**src/rtl/wb4_cmd_master.sv**
```systemverilog
// Wishbone B4 classic initiator: converts a valid/ready command stream into
// single read/write bus cycles and returns data plus status on a valid/ready
// response stream. A per-cycle timeout aborts the cycle if the slave never
// terminates it.
`timescale 1ns/1ps
module wb4_cmd_master #(
    parameter int ADDR_WIDTH = 32,
    parameter int DATA_WIDTH = 32,
    parameter int TIMEOUT    = 255
) (
    input  logic                    clk,
    input  logic                    rst,
    input  logic                    cmd_valid,
    output logic                    cmd_ready,
    input  logic                    cmd_we,
    input  logic [ADDR_WIDTH-1:0]   cmd_addr,
    input  logic [DATA_WIDTH-1:0]   cmd_wdata,
    input  logic [DATA_WIDTH/8-1:0] cmd_sel,
    output logic                    rsp_valid,
    input  logic                    rsp_ready,
    output logic [DATA_WIDTH-1:0]   rsp_rdata,
    output logic [1:0]              rsp_status,
    output logic                    wb_cyc_o,
    output logic                    wb_stb_o,
    output logic                    wb_we_o,
    output logic [ADDR_WIDTH-1:0]   wb_adr_o,
    output logic [DATA_WIDTH-1:0]   wb_dat_o,
    output logic [DATA_WIDTH/8-1:0] wb_sel_o,
    input  logic [DATA_WIDTH-1:0]   wb_dat_i,
    input  logic                    wb_ack_i,
    input  logic                    wb_err_i
);

    localparam int SEL_WIDTH = DATA_WIDTH / 8;
    // Timer only needs to reach TIMEOUT-1; keep at least one bit when disabled.
    localparam int TW = (TIMEOUT > 1) ? $clog2(TIMEOUT + 1) : 1;

    localparam logic [1:0] ST_OK      = 2'b00;
    localparam logic [1:0] ST_BUS_ERR = 2'b01;
    localparam logic [1:0] ST_TIMEOUT = 2'b10;

    typedef enum logic [1:0] {
        S_IDLE,
        S_BUS,
        S_RESP
    } state_t;

    state_t                  state_q;
    logic                    cmd_ready_q;
    logic                    cyc_q;
    logic                    stb_q;
    logic                    we_q;
    logic [ADDR_WIDTH-1:0]   adr_q;
    logic [DATA_WIDTH-1:0]   dat_q;
    logic [SEL_WIDTH-1:0]    sel_q;
    logic                    rsp_valid_q;
    logic [DATA_WIDTH-1:0]   rdata_q;
    logic [1:0]              status_q;
    logic [TW-1:0]           timer_q;
    logic                    timeout_hit;

    // Last permitted STB cycle: the abort happens on the edge closing it, so
    // STB is high for exactly TIMEOUT cycles.
    assign timeout_hit = (TIMEOUT != 0) && (timer_q == TW'(TIMEOUT - 1));

    // Command/bus/response FSM; every output comes straight from a register.
    // NOTE: all state here uses non-blocking assignments so every register
    // samples the values from before the edge, independent of statement order.
    always_ff @(posedge clk or negedge rst) begin
        if (!rst) begin
            state_q     <= S_IDLE;
            cmd_ready_q <= 1'b0;
            cyc_q       <= 1'b0;
            stb_q       <= 1'b0;
            we_q        <= 1'b0;
            adr_q       <= '0;
            dat_q       <= '0;
            sel_q       <= '0;
            rsp_valid_q <= 1'b0;
            rdata_q     <= '0;
            status_q    <= ST_OK;
            timer_q     <= '0;
        end else begin
            case (state_q)
                S_IDLE: begin
                    cmd_ready_q <= 1'b1;
                    if (cmd_valid && cmd_ready_q) begin
                        we_q        <= cmd_we;
                        adr_q       <= cmd_addr;
                        dat_q       <= cmd_wdata;
                        sel_q       <= cmd_sel;
                        cyc_q       <= 1'b1;
                        stb_q       <= 1'b1;
                        cmd_ready_q <= 1'b0;
                        timer_q     <= '0;
                        state_q     <= S_BUS;
                    end
                end
                S_BUS: begin
                    if (stb_q) begin
                        if (wb_err_i || wb_ack_i || timeout_hit) begin
                            cyc_q       <= 1'b0;
                            stb_q       <= 1'b0;
                            rsp_valid_q <= 1'b1;
                            state_q     <= S_RESP;
                        end else if (TIMEOUT != 0) begin
                            timer_q <= timer_q + 1'b1;
                        end
                        // ERR outranks ACK when a slave raises both.
                        if (wb_err_i) begin
                            rdata_q  <= '0;
                            status_q <= ST_BUS_ERR;
                        end else if (wb_ack_i) begin
                            rdata_q  <= we_q ? '0 : wb_dat_i;
                            status_q <= ST_OK;
                        end else if (timeout_hit) begin
                            rdata_q  <= '0;
                            status_q <= ST_TIMEOUT;
                        end
                    end
                end
                S_RESP: begin
                    if (rsp_ready) begin
                        rsp_valid_q <= 1'b0;
                        cmd_ready_q <= 1'b1;
                        state_q     <= S_IDLE;
                    end
                end
                default: begin
                    state_q <= S_IDLE;
                end
            endcase
        end
    end

    assign cmd_ready  = cmd_ready_q;
    assign rsp_valid  = rsp_valid_q;
    assign rsp_rdata  = rdata_q;
    assign rsp_status = status_q;
    assign wb_cyc_o   = cyc_q;
    assign wb_stb_o   = stb_q;
    assign wb_we_o    = we_q;
    assign wb_adr_o   = adr_q;
    assign wb_dat_o   = dat_q;
    assign wb_sel_o   = sel_q;

endmodule

```
**config.mk**
```make
export PLATFORM = ihp-sg13g2
export DESIGN_NAME = wb4_cmd_master
export DESIGN_NICKNAME = d
export VERILOG_FILES = /design/src/rtl/wb4_cmd_master.sv
export SDC_FILE = /design/constraint.sdc
export NUM_CORES = 1
export LEC_CHECK = 0
export BUFFER_PORTS_ARGS = -buffer_cell sg13g2_buf_4
export CAP_MARGIN = 0
export CORE_MARGIN = 25
export CORE_UTILIZATION = 53
export CTS_BUF_LIST = sg13g2_buf_16
export CTS_CLUSTER_SIZE = 5
export DETAILED_ROUTE_END_ITERATION = 10
export PLACE_DENSITY = 0.86
export SLEW_MARGIN = 40
export SYNTH_ARGS = -nofsm -noshare
export SYNTH_HDL_FRONTEND = slang
export SYNTH_SLANG_ARGS = --single-unit
```
**constraint.sdc**
```tcl
create_clock -name clk -period 2.3 [get_ports clk]
set_input_delay 0.23 -clock clk [delete_from_list [all_inputs] [get_ports clk]]
set_output_delay 0.23 -clock clk [all_outputs]
set_load 0.03 [all_outputs]
```
==> run metrics <==
starting density of the core=0.545; DR pass1 iterations=5; yosys warns=1; sequential cell area=5730 sq um; CTS tree=done; Worst Path Class, Setup=flop to flop; final hold violation count=0; CTS resizes=0; library cells used by synthesis=26; CP top delay family=buffers and inverters; Port Buffers=213; largest net degree at the start of global routing=17; Die ar.=31600 sq um; Clk pin slew, worst setup/hold paths=0.02 ns; Antenna Nets Post-Route=0; Tap Count=0; cell taking the most area after synthesis=dfrbpq_1; Core Rows=33; Mean Syn Cell Area=23.1 sq um; area grow syn2layout=63.7%; die width=178 um; total track usage=0.117; Iteration-0 DRC Markers=242; CP startpoint kind=flop; slew at the pin with the worst max-slew slack=0.539 ns; initial antenna violation count=0; Cell Area, Placed=11900 sq um; I/O pin cnt=214; max incr delay on CP=0.35 ns; Net Count, Synth=482; Pins Over Slew Limit=0; WL/cell=40.6 um; PD cells=843 nW/um^2; count leader, synth=dfrbpq_1; vias post-DR=4226; CP required=2.45 ns; routed wire length=27.4 mm; Period minus WS final=1.59 ns; GR Overflow Total=0; CTS buffer count=49; htree depth=5; Top FF cell, synth=dfrbpq_1; Commonest cells post-synth=dfrbpq_1 (117), mux2_1 (73), nand2_1 (69); Setup Total Neg Slack=0 ns; post-synth top area share=0.663; CORE AREA=15900 sq um; Buf/Inv on CP=2; buffer count from post-CTS setup fixing=0; cells after synthesis=375; number of global-route vias before repair=4456; Max Clk Rate=627 MHz; Die H=178 um; MaxCap Viol Count=0; post-synthesis sequential area ratio=0.663; Multi-input gate area=2640 sq um; fin crit share=0.693; Layout Nets=774; layout cell share with drive strength beyond 1=0.393; failing checks=fanout limit; largest cells by area after synthesis=dfrbpq_1 (66%), mux2_1 (15%), nand2_1 (5.8%); Finish-stage setup viols=0; Clk Tree Root Cell=buf_16; n_diodes=0; Final Skew=0.0159 ns; Crit Path Max Fanout=8; Hold-fix buffers, CTS=0; CTS Sinks=117; final instance area=14200 sq um; hold crit path type=input pin to flop; status=complete, but fails checks; Max IR drop VDD=8.83 mV; synthesized area=8650 sq um; Slew HR=0.785; CP Cell Sequence=nor2b_1 > and4_1 > o21ai_1 > buf_1 > buf_1 > nand2_1 > o21ai_1; clock latency on the worst-skew pair=0.29 ns; routability cong.=0.619; Synth Register Bits=117; clock tree buffer depth=3; Filler cells=379; first-pass GRT wire length=39.2 mm; max-fanout violation count=1; crit end category=flop; critical path arrival=1.75 ns; leakage=296 nW; HPWL Detailed=17.9 mm; RSZ-0062 raised after global routing=false; Via density=6.25; CP max-delay cell=o21ai_1; # DRC=0
-- kinds of logic (layout without fill, tap and decap cells) --
kind of cell           count (synthesis)  count (layout)  share of synthesized area
DFF                                  117             117                      0.663
muxes                                 73              73                      0.153
buffers and inverters                 31             332                     0.0319
AOI/OAI and AO/OA                     55              55                     0.0591
and+or+nand+nor                       99              99                     0.0933
-- final timing paths --
kind	startpoint	slack [ns]	to	cells past startpoint
max in group asynchronous	rst	1.32	wb_adr_o[9]	4
setup / recovery	timer_q[0]	0.71	rsp_rdata[1]	7
hold / removal	wb_dat_i[31]	0.12	rsp_rdata[31]	3
min in group asynchronous	rst	0.17	rsp_rdata[25]	1
hold reg to reg	rsp_rdata[26]	0.28	rsp_rdata[26]	2
setup reg to reg	timer_q[0]	0.71	rsp_rdata[1]	7
-- layout make-up --
cell class / count / area share
sequential: 117 / 0.405
timing repair buffer: 262 / 0.244
multi-input combinational: 227 / 0.187
clock buffer: 49 / 0.157
clock inverter: 11 / 0.00423
inverter: 10 / 0.00384
-- worst min-delay path: cells and delay by family --
family / cells / cell delay, ns
compound gates: 1 / 0.05
simple gates: 1 / 0.03
buf+inv: 1 / 0.06
-- placed cells by master, fill, tap and decap left out, types with 2 or more instances in the layout --
master,count
o21ai_1,44
mux2_1,73
inv_1,21
nor3_1,4
and4_1,3
nand3_1,4
a22oi_1,2
nor2b_1,2
nand2b_1,4
or2_1,2
dfrbpq_1,117
buf_2,2
buf_16,49
a21oi_1,7
buf_4,213
buf_1,47
nand2_1,69
and2_1,5
-- power by group --
group	switching (mW)	internal [mW]
combinational	1.76	1.50
clock	1.03	3.09
sequential	0.459	4.10
total	3.25	8.69
-- registers in the layout, indices dropped and copies added (netlist names), 2 cells and up --
register / count
state_q: 2
wb_sel_o: 4
rsp_status: 2
timer_q: 8
wb_dat_o: 32
wb_adr_o: 32
rsp_rdata: 32
-- per-layer routing --
metal   up-vias  GRT usage  wire [um]
Metal1     1983          -          -
Metal2     2141      0.299      14500
Metal3      102      0.178      12100
Metal4        0    0.00604        830
Metal5        -          0          0
-- through the flow --
step                hold slack (ns)  instances  total power [mW]  utilization  setup WS, ns
global route                 0.0438        676              12.3        0.893         0.614
CTS                           0.101        676              12.0        0.893         0.759
global placement              0.276        616              7.58        0.749         0.883
floorplan                     0.280        375              6.07            -          1.19
detailed placement            0.280        616              7.66        0.749         0.797
finish                        0.116        676              11.9        0.893         0.706
No activity file was read; power rests on OpenSTA's default activity.
